**config.mk**
```make
export PLATFORM = asap7
export DESIGN_NAME = seg_scan
export DESIGN_NICKNAME = d
export VERILOG_FILES = /design/src/rtl/seg_scan.sv
export SDC_FILE = /design/constraint.sdc
export NUM_CORES = 1
export LEC_CHECK = 0
export ABC_AREA = 1
export BUFFER_PORTS_ARGS = -buffer_cell BUFx2_ASAP7_75t_R
export CELL_PAD_IN_SITES_DETAIL_PLACEMENT = 0
export CELL_PAD_IN_SITES_GLOBAL_PLACEMENT = 1
export CORE_MARGIN = 1
export CORE_UTILIZATION = 48
export CORNER = TC
export CTS_CLUSTER_DIAMETER = 30
export DETAILED_ROUTE_END_ITERATION = 8
export PLACE_DENSITY_LB_ADDON = 0.2
export SLEW_MARGIN = 20
export SYNTH_ARGS = -nofsm -noshare
export SYNTH_HDL_FRONTEND = slang
export SYNTH_SLANG_ARGS = --single-unit
```
**constraint.sdc**
```tcl
# times in ps, capacitances in fF
create_clock -name clk -period 275 [get_ports clk]
set_input_delay 27.5 -clock clk [delete_from_list [all_inputs] [get_ports clk]]
set_output_delay 27.5 -clock clk [all_outputs]
set_load 1 [all_outputs]
```
**src/rtl/seg_scan.sv**
```systemverilog
// seg_scan: 4-digit multiplexed 7-seg driver; outputs registered (1-cycle latency), no backpressure.
// Optional leading-zero blanking via SEG_LZ_BLANK_EN; digits are latched once per frame.
module seg_scan #(
  parameter int SCAN_DIV = 100000,
  parameter int GAP_CYC  = 1000
) (
  input  logic        clk,
  input  logic        btnC,
  input  logic [15:0] bcd_in,
  input  logic [3:0]  blank,
  output logic [3:0]  segEn,
  output logic [6:0]  seg
);

  localparam int CW = (SCAN_DIV > 1) ? $clog2(SCAN_DIV) : 1;

  logic [CW-1:0] div_cnt;
  logic [1:0]    dig_sel;
  logic [15:0]   shadow;
  logic          slot_end;
  logic          frame_end;
  logic [3:0]    nib;
  logic [3:0]    lz_blank;
  logic          dark;
  logic [3:0]    en_d;
  logic [6:0]    seg_d;

  assign slot_end  = (div_cnt == CW'(SCAN_DIV - 1));
  assign frame_end = slot_end && (dig_sel == 2'd3);

  always_ff @(posedge clk or posedge btnC) begin
    if (btnC) begin
      div_cnt <= '0;
      dig_sel <= 2'd0;
      shadow  <= 16'h0000;
    end else begin
      div_cnt <= slot_end ? '0 : div_cnt + 1'b1;
      if (slot_end)
        dig_sel <= dig_sel + 2'd1;
      // Only whole frames are shown, so a mid-frame bcd_in change never tears the display.
      if (frame_end)
        shadow <= bcd_in;
    end
  end

  function automatic logic [6:0] decode(input logic [3:0] n);
    case (n)
      4'd0:    decode = 7'h40;
      4'd1:    decode = 7'h79;
      4'd2:    decode = 7'h24;
      4'd3:    decode = 7'h30;
      4'd4:    decode = 7'h19;
      4'd5:    decode = 7'h12;
      4'd6:    decode = 7'h02;
      4'd7:    decode = 7'h78;
      4'd8:    decode = 7'h00;
      4'd9:    decode = 7'h10;
      default: decode = 7'h3F;
    endcase
  endfunction

  always_comb begin
    case (dig_sel)
      2'd0:    nib = shadow[3:0];
      2'd1:    nib = shadow[7:4];
      2'd2:    nib = shadow[11:8];
      default: nib = shadow[15:12];
    endcase
  end

`ifdef SEG_LZ_BLANK_EN
  always_comb begin
    lz_blank    = 4'b0000;
    lz_blank[3] = (shadow[15:12] == 4'd0);
    lz_blank[2] = lz_blank[3] && (shadow[11:8] == 4'd0);
    lz_blank[1] = lz_blank[2] && (shadow[7:4] == 4'd0);
  end
`else
  assign lz_blank = 4'b0000;
`endif

  // Gap at the start of every slot lets the previous anode fully turn off before new cathodes.
  always_comb begin
    dark  = (div_cnt < CW'(GAP_CYC)) || blank[dig_sel] || lz_blank[dig_sel];
    en_d  = dark ? 4'b1111 : ~(4'b0001 << dig_sel);
    seg_d = dark ? 7'h7F : decode(nib);
  end

  always_ff @(posedge clk or posedge btnC) begin
    if (btnC) begin
      segEn <= 4'b1111;
      seg   <= 7'h7F;
    end else begin
      segEn <= en_d;
      seg   <= seg_d;
    end
  end

endmodule

```
==> results.md, run 1 <==
- Result of the run: finished clean
- Leak Pwr: 0.04945 uW
- Sequential area share after synthesis: between 40% and 50%
- Tightest Hold Check Type: input port to flip-flop
- Final Util: between 60 and 70%
- Final Skew: 6.954 ps
- Nets: 459
- N_diodes: 0
- Yosys reg bits: between 40 and 50
- WL M3: 344 um
- Cell Area, Placed: 50.32 um2
- Rows: 34
- Worst path arrival time: 311 ps
- Largest net degree at the start of global routing: 27
- Top cell type's share of synthesized area: 41.33%
- Setup violators final: 0
- Vias: 2,789
- Slew @ Worst Pin: 104.7 ps
- Area contributors post-synth: DFFASRHQNx1 (41%), OAI21x1 (9.1%), NAND3x1 (8.4%), NAND2x1 (8.3%), NOR2x1 (6.0%)
- Power Density: 4890 nW/um2
- Worst path cell trace: INVx2, NOR2x2, NAND2x2, NAND2x2, NOR2x2, BUFx3, OAI21x1, NAND2x1, OAI21x1
- Placed insts: 461
- I/O pins: 33
- Worst setup EP type: flip-flop
- Cells after Synth: 294
- Tot GR Track Use: ~7.3%
- Ys Warns: 1
- Period minus WS final: roughly 270 ps
- Sink Count: 46
- Area grow syn2layout: 28.71%
- CP Data Required Time: 314 ps
- Max Slew Vio Count: 0
- Fin crit share: between 90 and 100%
- Routed wl M4: 51 um
- Layout cell share with drive strength beyond 1: 34.47%
- CP Class: flip-flop to flip-flop
- RSZ-0062 raised after global routing: true
- Hpwl dp: 555.4 um
- CORE AREA: 85.76 um2
- H-tree depth: 2
- Max_cap viols: 0
- CTS clk-pin slew, worst paths: 44 ps
- I/O Buffers: 32
- Vias in the first global route: 2,695
- Highest Clock Rate: ~3.7 GHz
- WHS: 2.616 ps
- Die area: between 100 and 150 um2
- Syn_area_per_cell: 0.1435 um2
- Cell area after synthesis: about 42 um2
- Die X: 11.38 um
- TritonCTS clock tree: built
- Clock Path Buffers: 2
- WL/cell: approximately 1.4 um
- Starting Density: 49.20%
- Place WS: 1.942 ps
- CP bufs+invs: 2
- Worst vdd ir: approximately 2.1 mV
- Final antenna-violating net count: 0
- Top cell type by total area after synthesis: DFFASRHQNx1
- Fin area: about 54 um2
- Wl on M2: 290 um
- Detailed Routing Iterations Pass 1: 2
- DRC Markers: 0
- CP Max Fanout: 5
- Number of buffers created by CTS: 5
- Startpoint types: flip-flop
- Gr ovfl total: 0
- Worst skew pair latency: about 57 ps
- Post-synth cell types: 28
- Die Y: 11.38 um
- Rel. slew slack: between 60% and 70%
- CP peak stage delay: 89 ps
- Delay-heaviest family, CP: flip-flops
- Final Wtd Congestion: 0.5170
- Clock root buffer master: BUFx2
- Via density: 5.512
- Fill cell count: 474
- Slowest CP cell: DFFASRHQNx1
- Worst Slack Setup Final: 2.654 ps
- Iter 0 DRT Violations: 46
- DRT Wirelength: between 700 and 800 um
- First-pass GRT wire length: around 1200 um
- Fin cells: approximately 500
- Final Hold Fails: 0
## per-stage QoR
stage	setup TNS (ps)	total power, uW
3_3_place_gp	0	167.4
2_1_floorplan	0	160.1
3_5_place_dp	0	167.6
5_1_grt	-50.79	273.6
4_1_cts	0	267.7
6_report	0	265.6
## tightest hold or removal path: cells and delay by family
family | cells | cell delay, ps
buffers and inverters | 2 | 33
AND/OR/NAND/NOR | 2 | 23
## registers in the layout, indices dropped and copies added, names as in the netlist
| name | cells |
|---|---|
| segEn | 4 |
| dig_sel | 2 |
| seg | 7 |
| div_cnt | 17 |
| shadow | 16 |
## cells in the mapped netlist (all sizes together)
cell and number:
XNOR2 1, NAND3 23, INV 51, OR2 1
OA21 6, AND3 5, OR3 6, NAND2 44
NOR3 6, AND2 5, NOR2 34, OAI21 33
AO21 2, BUF 9, AOI21 9, DFFASRHQN 46
TIEHI 1, OR4 2, XOR2 10
## report_power, final
part	internal, uW	switching [uW]
sequential	146	0
clock	33.9	65.6
combinational	7.79	12.4
## cell usage in the layout, fill, tap and decap left out, types with 2 or more instances in the layout
cell type and count:
OAI21x1 33, NOR3x1 5, OA21x2 6, BUFx6f 5, BUFx3 42, NAND2x2 4, TIEHIx1 46, INVx3 2
AND2x2 4, NAND2x1 40, AO21x1 2, INVx1 43, INVx2 8, OR3x1 6, XOR2x2 10, AOI21x1 9
BUFx4f 2, AND3x1 5, NAND3x1 22, NOR2x1 29, DFFASRHQNx1 46, NOR2x2 5, BUFx2 55
## kinds of logic after synthesis
| logic type | after synthesis | synth area share (%) |
|---|---|---|
| and+or+nand+nor | 126 | 32.76 |
| buffers and inverters | 60 | 8.155 |
| other | 1 | 0.1037 |
| xor gates and xnor gates | 11 | 4.181 |
| AOI/OAI and AO/OA | 50 | 13.48 |
| DFF | 46 | 41.33 |
## repair_timing
| item | in CTS | in global routing |
|---|---|---|
| setup buffers | 3 | 15 |
| hold buffers | 17 | 1 |
| hold endpoints to repair | 36 | 7 |
| pin swaps | 0 | 6 |
| setup endpoints to repair | 4 | 21 |
| gates resized for setup | 0 | 9 |
| gates cloned | 0 | 1 |
## worst paths after layout
path,cells past startpoint,endpoint,slack [ps],start
setup reg to reg,9,seg[5]$_DFF_PP1_,3,dig_sel[1]$_DFFE_PP0P_
setup / recovery,9,seg[5]$_DFF_PP1_,3,dig_sel[1]$_DFFE_PP0P_
min in group asynchronous,4,div_cnt[0]$_DFF_PP0_,18,btnC
hold / removal,4,shadow[12]$_DFFE_PP0P_,3,bcd_in[12]
hold reg to reg,0,div_cnt[0]$_DFF_PP0_,54,div_cnt[0]$_DFF_PP0_
max in group asynchronous,5,segEn[2]$_DFF_PP1_,140,btnC
## layout make-up
cell class,count,area [um2],area share [%]
Multi-Input combinational cell,187,21.48,39.54
Tap cell,68,1.983,3.651
Inverter,51,2.377,4.376
Sequential cell,46,17.44,32.11
Clock buffer,6,0.5395,0.9933
Tie cell,46,2.012,3.705
Timing Repair Buffer,99,8.281,15.25
Clock inverter,2,0.1458,0.2685
Timing Repair inverter,1,0.05832,0.1074
## layer usage
metal  GRT usage [%]  up-vias  share of wire (%)
M7                 0        -                  0
M6                 0        0                  0
M5             2.285        0                2.7
M4             2.076       19                7.2
M3             13.99       90                 49
M2             17.33     1528                 41
M1                 -     1152                  -
Power figures use the tool's default switching activity.
==> run 2: changes to the inputs <==
--- a/config.mk
+++ b/config.mk
@@ -10,7 +10,7 @@
 export CELL_PAD_IN_SITES_DETAIL_PLACEMENT = 0
 export CELL_PAD_IN_SITES_GLOBAL_PLACEMENT = 1
 export CORE_MARGIN = 1
-export CORE_UTILIZATION = 48
+export CORE_UTILIZATION = 45
 export CORNER = TC
 export CTS_CLUSTER_DIAMETER = 30
 export DETAILED_ROUTE_END_ITERATION = 8
==> results.md, run 2 (synthesized netlist as in run 1, its figures left out) <==
- Largest net degree at the start of global routing: 33 (+22%)
- WL/cell: 1.380 um (-1.1%)
- Hpwl dp: 542.3 um (-2.4%)
- Tot GR Track Use: 6.679% (-0.59 points)
- Leak Pwr: 0.04819 uW (-2.6%)
- DRT Wirelength: 693 um (-1.8%)
- CP Class: flip-flop to flip-flop
- Number of buffers created by CTS: 5 (unchanged)
- TritonCTS clock tree: built
- Top reg by flops: div_cnt
- Final Skew: 5.356 ps (-1.598 ps)
- Commonest non-fill, non-tap cell in the layout: BUFx2
- Multi-input gate area: 21.45 um2 (-0.14%)
- First-pass GRT wire length: 1203 um (+0.33%)
- CP Max Fanout: 6 (+1)
- Clock Path Buffers: 2 (unchanged)
- Area grow syn2layout: 27.85%
- I/O pins: 33 (unchanged)
- Detailed Routing Iterations Pass 1: 3 (+1)
- Worst path arrival time: 306 ps (-5 ps)
- Final Wtd Congestion: 0.5193 (+0.44%)
- Die Y: 11.68 um (+2.7%)
- Rel. slew slack: 74.62% (+7.3 points)
- Fill cell count: 504 (+6.3%)
- Final Hold Fails: 0 (unchanged)
- Worst vdd ir: 1.788 mV (-16%)
- Top flop regs: div_cnt x17, shadow x16, seg x7
- Vias in the first global route: 2,658 (-1.4%)
- Overall power: 278.5 uW (+4.9%)
- Nets: 453 (-1.3%)
- Starting Density: 46.45% (-2.7 points)
- Sequential Area: 17.44 um2 (unchanged)
- Period minus WS final: 269.5 ps (-2.848 ps)
- Gr ovfl total: 0 (unchanged)
- Most frequent cells in the layout: BUFx2 (58), DFFASRHQNx1 (46), TIEHIx1 (46)
- CTS clk-pin slew, worst paths: 41 ps (-3 ps)
- Startpoint types: flip-flop
- Fin cells: 502 (-0.79%)
- Tightest Hold Check Type: input port to flip-flop
- Clock root buffer master: BUFx2
- Max reg flops: 17 (unchanged)
- Die area: 136.5 um2 (+5.5%)
- CORE AREA: 90.83 um2 (+5.9%)
- Placed insts: 463 (+0.43%)
- Iter 0 DRT Violations: 39 (-15%)
- Max Slew Vio Count: 0 (unchanged)
- Final antenna-violating net count: 0 (unchanged)
- Rows: 35 (+2.9%)
- CP Data Required Time: 312 ps (-2 ps)
- I/O Buffers: 32 (unchanged)
- WHS: 4.734 ps (+2.118 ps)
- Slew @ Worst Pin: 81.21 ps (-23.48 ps)
- Die X: 11.68 um (+2.7%)
- Max_cap viols: 0 (unchanged)
- Vias: 2,721 (-2.4%)
- Setup violators final: 0 (unchanged)
- H-tree depth: 2 (unchanged)
- Sink Count: 46 (unchanged)
- Worst setup EP type: flip-flop
- DRC Markers: 0 (unchanged)
- Fin crit share: 98.00% (-1.0 points)
- Layout cell share with drive strength beyond 1: 33.56% (-0.91 points)
- Cell Area, Placed: 50.37 um2 (+0.12%)
- RSZ-0062 raised after global routing: true
- Result of the run: finished clean
- Final Util: 59.39% (-3.9 points)
- Power Density: 5163 nW/um2 (+5.6%)
- Via density: 5.420 (-1.7%)
- N_diodes: 0 (unchanged)
- Worst skew pair latency: 56 ps (about the same)
- Highest Clock Rate: 3.711 GHz (+1.1%)
- Fin area: 53.95 um2 (-0.67%)
run 2: cell types whose count changed in the layout (fill, tap and decap cells not counted), sizes merged:
cell  previous run  this run
INV             54        51
BUF            105       102
run 2: per-layer routing:
layer / wire (um) / up-vias / global-route usage (%)
M1: - / 1141 / -
M2: 284 / 1478 / 15.85
M3: 339 / 86 / 13.07
M4: 51 / 16 / 1.951
M5: 17 / 0 / 1.806
M6: 0 / 0 / 0
M7: 0 / - / 0
run 2: timing repair:
item,in CTS,in global routing
gates resized for setup,1,9
setup buffers,7,4
hold buffers,18,2
hold endpoints to repair,30,2
setup endpoints to repair,5,24
pin swaps,1,2
run 2: worst paths after layout:
| check | start | end | slack (ps) | depth (start not counted) |
|---|---|---|---|---|
| setup / recovery | dig_sel[1]$_DFFE_PP0P_ | seg[4]$_DFF_PP1_ | 6 | 7 |
| hold / removal | bcd_in[8] | shadow[8]$_DFFE_PP0P_ | 5 | 4 |
| setup reg to reg | dig_sel[1]$_DFFE_PP0P_ | seg[4]$_DFF_PP1_ | 6 | 7 |
| hold reg to reg | div_cnt[0]$_DFF_PP0_ | div_cnt[0]$_DFF_PP0_ | 54 | 0 |
| max in group asynchronous | btnC | shadow[15]$_DFFE_PP0P_ | 181 | 5 |
| min in group asynchronous | btnC | shadow[6]$_DFFE_PP0P_ | 15 | 4 |
run 2: power breakdown:
group          total [uW]  internal [uW]  switching (uW)
Combinational        20.8           8.38            12.4
Clock                 112           49.4            62.4
Sequential            146            146               0
Total                 279            204            74.7
run 2: layout make-up:
class	count	share of cell area [%]
Timing Repair Buffer	94	14.49
Multi-Input combinational cell	187	39.76
Sequential cell	46	32.32
Tie cell	46	3.730
Tap cell	70	3.784
Inverter	51	4.405
Clock buffer	8	1.514
run 2: metrics by stage:
step	setup slack (ps)	TNS [ps]
global placement	0.3464	0
CTS	0.004635	0
floorplan	12.95	0
finish	5.502	0
global route	-4.003	-6.919
detailed placement	-6.236	-13.30
run 2: critical path: stages, from the launching register on:
cell and delay [ps]:
DFFASRHQNx1 81, BUFx3 28, NOR2x2 19, BUFx6f 24, AND2x2 21, AOI21x1 19
AOI21x1 36, NAND2x1 20
==> run 3: changes to the inputs <==
--- a/config.mk
+++ b/config.mk
@@ -14,6 +14,7 @@
 export CORNER = TC
 export CTS_CLUSTER_DIAMETER = 30
 export DETAILED_ROUTE_END_ITERATION = 8
+export GPL_TIMING_DRIVEN = 0
 export PLACE_DENSITY_LB_ADDON = 0.2
 export SLEW_MARGIN = 20
 export SYNTH_ARGS = -nofsm -noshare
==> results.md, run 3 (synthesized netlist as in run 1, its figures left out) <==
- Result of the run: finished clean
- WP depth: 8 (+1)
- TritonCTS clock tree: built
- Startpoint types: flip-flop
- Final antenna-violating net count: 0 (unchanged)
- Cell Area, Placed: 49.11 um2 (-2.5%)
- Worst skew pair latency: 58 ps (+2 ps)
- Fin area: 55.77 um2 (+3.4%)
- Vias: 2,737 (+0.59%)
- Overall power: 287.5 uW (+3.2%)
- Final Hold Fails: 0 (unchanged)
- RSZ-0062 raised after global routing: true
- Final Skew: 6.295 ps (+0.9388 ps)
- Hold path depth: 4 (unchanged)
- Clock root buffer master: BUFx2
- Die X: 11.68 um (unchanged)
- Starting Density: 46.45% (unchanged)
- Delay-heaviest family, CP: flip-flops
- Share of power burned in registers: 50.7% (-1.7 points)
- Worst vdd ir: 2.723 mV (+52%)
- Tightest Hold Check Type: input port to flip-flop
- DRT Wirelength: 694 um (+0.14%)
- Max_cap viols: 0 (unchanged)
- Combinational fraction of design power: 8.5% (+1.0 points)
- First-pass GRT wire length: 1144 um (-4.9%)
- Slowest CP cell: DFFASRHQNx1
- Top flop regs: div_cnt x17, shadow x16, seg x7
- Gr ovfl total: 0 (unchanged)
- Via density: 5.325 (-1.8%)
- Die Y: 11.68 um (unchanged)
- Highest Clock Rate: 3.661 GHz (-1.3%)
- Clock power share: 40.8% (+0.7 points)
- Nets: 465 (+2.6%)
- Fin crit share: 99.34% (+1.3 points)
- Vias in the first global route: 2,489 (-6.4%)
- Slew @ Worst Pin: 76.76 ps (-4.449 ps)
- Int Power: 207.5 uW (+1.9%)
- Final Wtd Congestion: 0.5062 (-2.5%)
- DRC Markers: 0 (unchanged)
- Clock Path Buffers: 2 (unchanged)
- Rows: 35 (unchanged)
- R2R cell count: 8 (+1)
- Leak Pwr: 0.05219 uW (+8.3%)
- Most frequent cells in the layout: BUFx2 (64), DFFASRHQNx1 (46), TIEHIx1 (46)
- Setup violators final: 0 (unchanged)
- Max Slew Vio Count: 0 (unchanged)
- CP peak stage delay: 86 ps (+5 ps)
- CORE AREA: 90.83 um2 (unchanged)
- Hpwl dp: 515.5 um (-4.9%)
- Die area: 136.5 um2 (unchanged)
- Worst path arrival time: 313 ps (+6 ps)
- Number of buffers created by CTS: 5 (unchanged)
- Commonest non-fill, non-tap cell in the layout: BUFx2
- N_diodes: 0 (unchanged)
- Most frequent CP cell: NAND2x1
- WL/cell: 1.350 um (-2.2%)
- CP Class: flip-flop to flip-flop
- CP bufs+invs: 2 (unchanged)
- Area grow syn2layout: 32.17%
- CP Data Required Time: 314 ps (+3 ps)
- Psw: 79.93 uW (+6.9%)
- Tot GR Track Use: 6.528% (-0.15 points)
- Switch share: 27.80% (+0.96 points)
- Power Density: 5155 nW/um2 (-0.15%)
- Detailed Routing Iterations Pass 1: 3 (unchanged)
- Layout cell share with drive strength beyond 1: 35.36% (+1.8 points)
- CP Max Fanout: 6 (unchanged)
- H-tree depth: 2 (unchanged)
- Worst path cell trace: BUFx6f, BUFx6f, NAND3x2, NAND2x1, NOR2x2, NAND2x1, AOI21x1, NAND2x1
- I/O pins: 33 (unchanged)
- Placed insts: 443 (-4.3%)
- Rel. slew slack: 76.01% (+1.4 points)
- I/O Buffers: 32 (unchanged)
- Fin cells: 514 (+2.4%)
- Max reg flops: 17 (unchanged)
- CTS clk-pin slew, worst paths: 43 ps (+3 ps)
- Largest net degree at the start of global routing: 25 (-24%)
- Period minus WS final: 273.2 ps (+3.676 ps)
- Sink Count: 46 (unchanged)
- Worst setup EP type: flip-flop
- Top reg by flops: div_cnt
- Iter 0 DRT Violations: 62 (+59%)
[run 3: final cells by class]
type,instances,area [um2]
Fill cell,497,35.06
Multi-Input combinational cell,187,21.46
Sequential cell,46,17.44
Timing Repair Buffer,97,8.194
Inverter,51,2.391
Tap cell,70,2.041
Tie cell,46,2.012
Buffer,9,1.385
Clock buffer,7,0.7727
Clock inverter,1,0.07290
[run 3: through the flow]
stage / setup slack, ps / hold WS [ps] / util, % / setup TNS [ps]
floorplan: 12.95 / 37.60 / - / 0
global placement: -15.28 / 55.09 / 53.44 / -214.5
detailed placement: -7.598 / 39.72 / 54.06 / -52.32
CTS: -2.471 / 0.2843 / 57.91 / -3.444
global route: -9.373 / 0.1078 / 61.40 / -33.87
finish: 1.826 / 2.901 / 61.40 / 0
[run 3: worst reg2reg max path, stage delays in order (launching register included)]
cell	delay, ps
DFFASRHQNx1	86
BUFx6f	32
BUFx6f	20
NAND3x2	10
NAND2x1	19
NOR2x2	21
NAND2x1	17
AOI21x1	31
NAND2x1	21
[run 3: path summary, 6_finish.rpt]
kind,startpoint,to,slack (ps)
setup / recovery,dig_sel[1]$_DFFE_PP0P_,seg[4]$_DFF_PP1_,2
hold / removal,bcd_in[15],shadow[15]$_DFFE_PP0P_,3
setup reg to reg,dig_sel[1]$_DFFE_PP0P_,seg[4]$_DFF_PP1_,2
hold reg to reg,div_cnt[0]$_DFF_PP0_,div_cnt[0]$_DFF_PP0_,55
max in group asynchronous,btnC,shadow[11]$_DFFE_PP0P_,177
min in group asynchronous,btnC,div_cnt[2]$_DFF_PP0_,3
[run 3: what timing repair did]
item | in CTS | in global routing
resized for setup | 4 | 10
hold buffers | 18 | 8
endpoints found under the hold margin | 26 | 8
pin swaps | 2 | 7
setup buffers | 12 | 25
endpoints found under the setup margin | 18 | 26
[run 3: power groups by stage]
stage	Clock, uW	Sequential [uW]	Combinational (uW)
2_1_floorplan	0	152	8.22
3_3_place_gp	0	152	15.3
3_5_place_dp	0	152	18.0
4_1_cts	120	146	22.3
5_1_grt	126	146	25.9
6_report	117	146	24.3
[run 3: layer usage]
layer	up-vias	wire length [um]	GRT usage [%]	share of wire (%)
M5	0	18	1.928	2.6
M3	80	338	12.85	49
M4	18	46	2.040	6.6
M7	-	0	0	0
M6	0	0	0	0
M1	1164	-	-	-
M2	1475	291	15.13	42
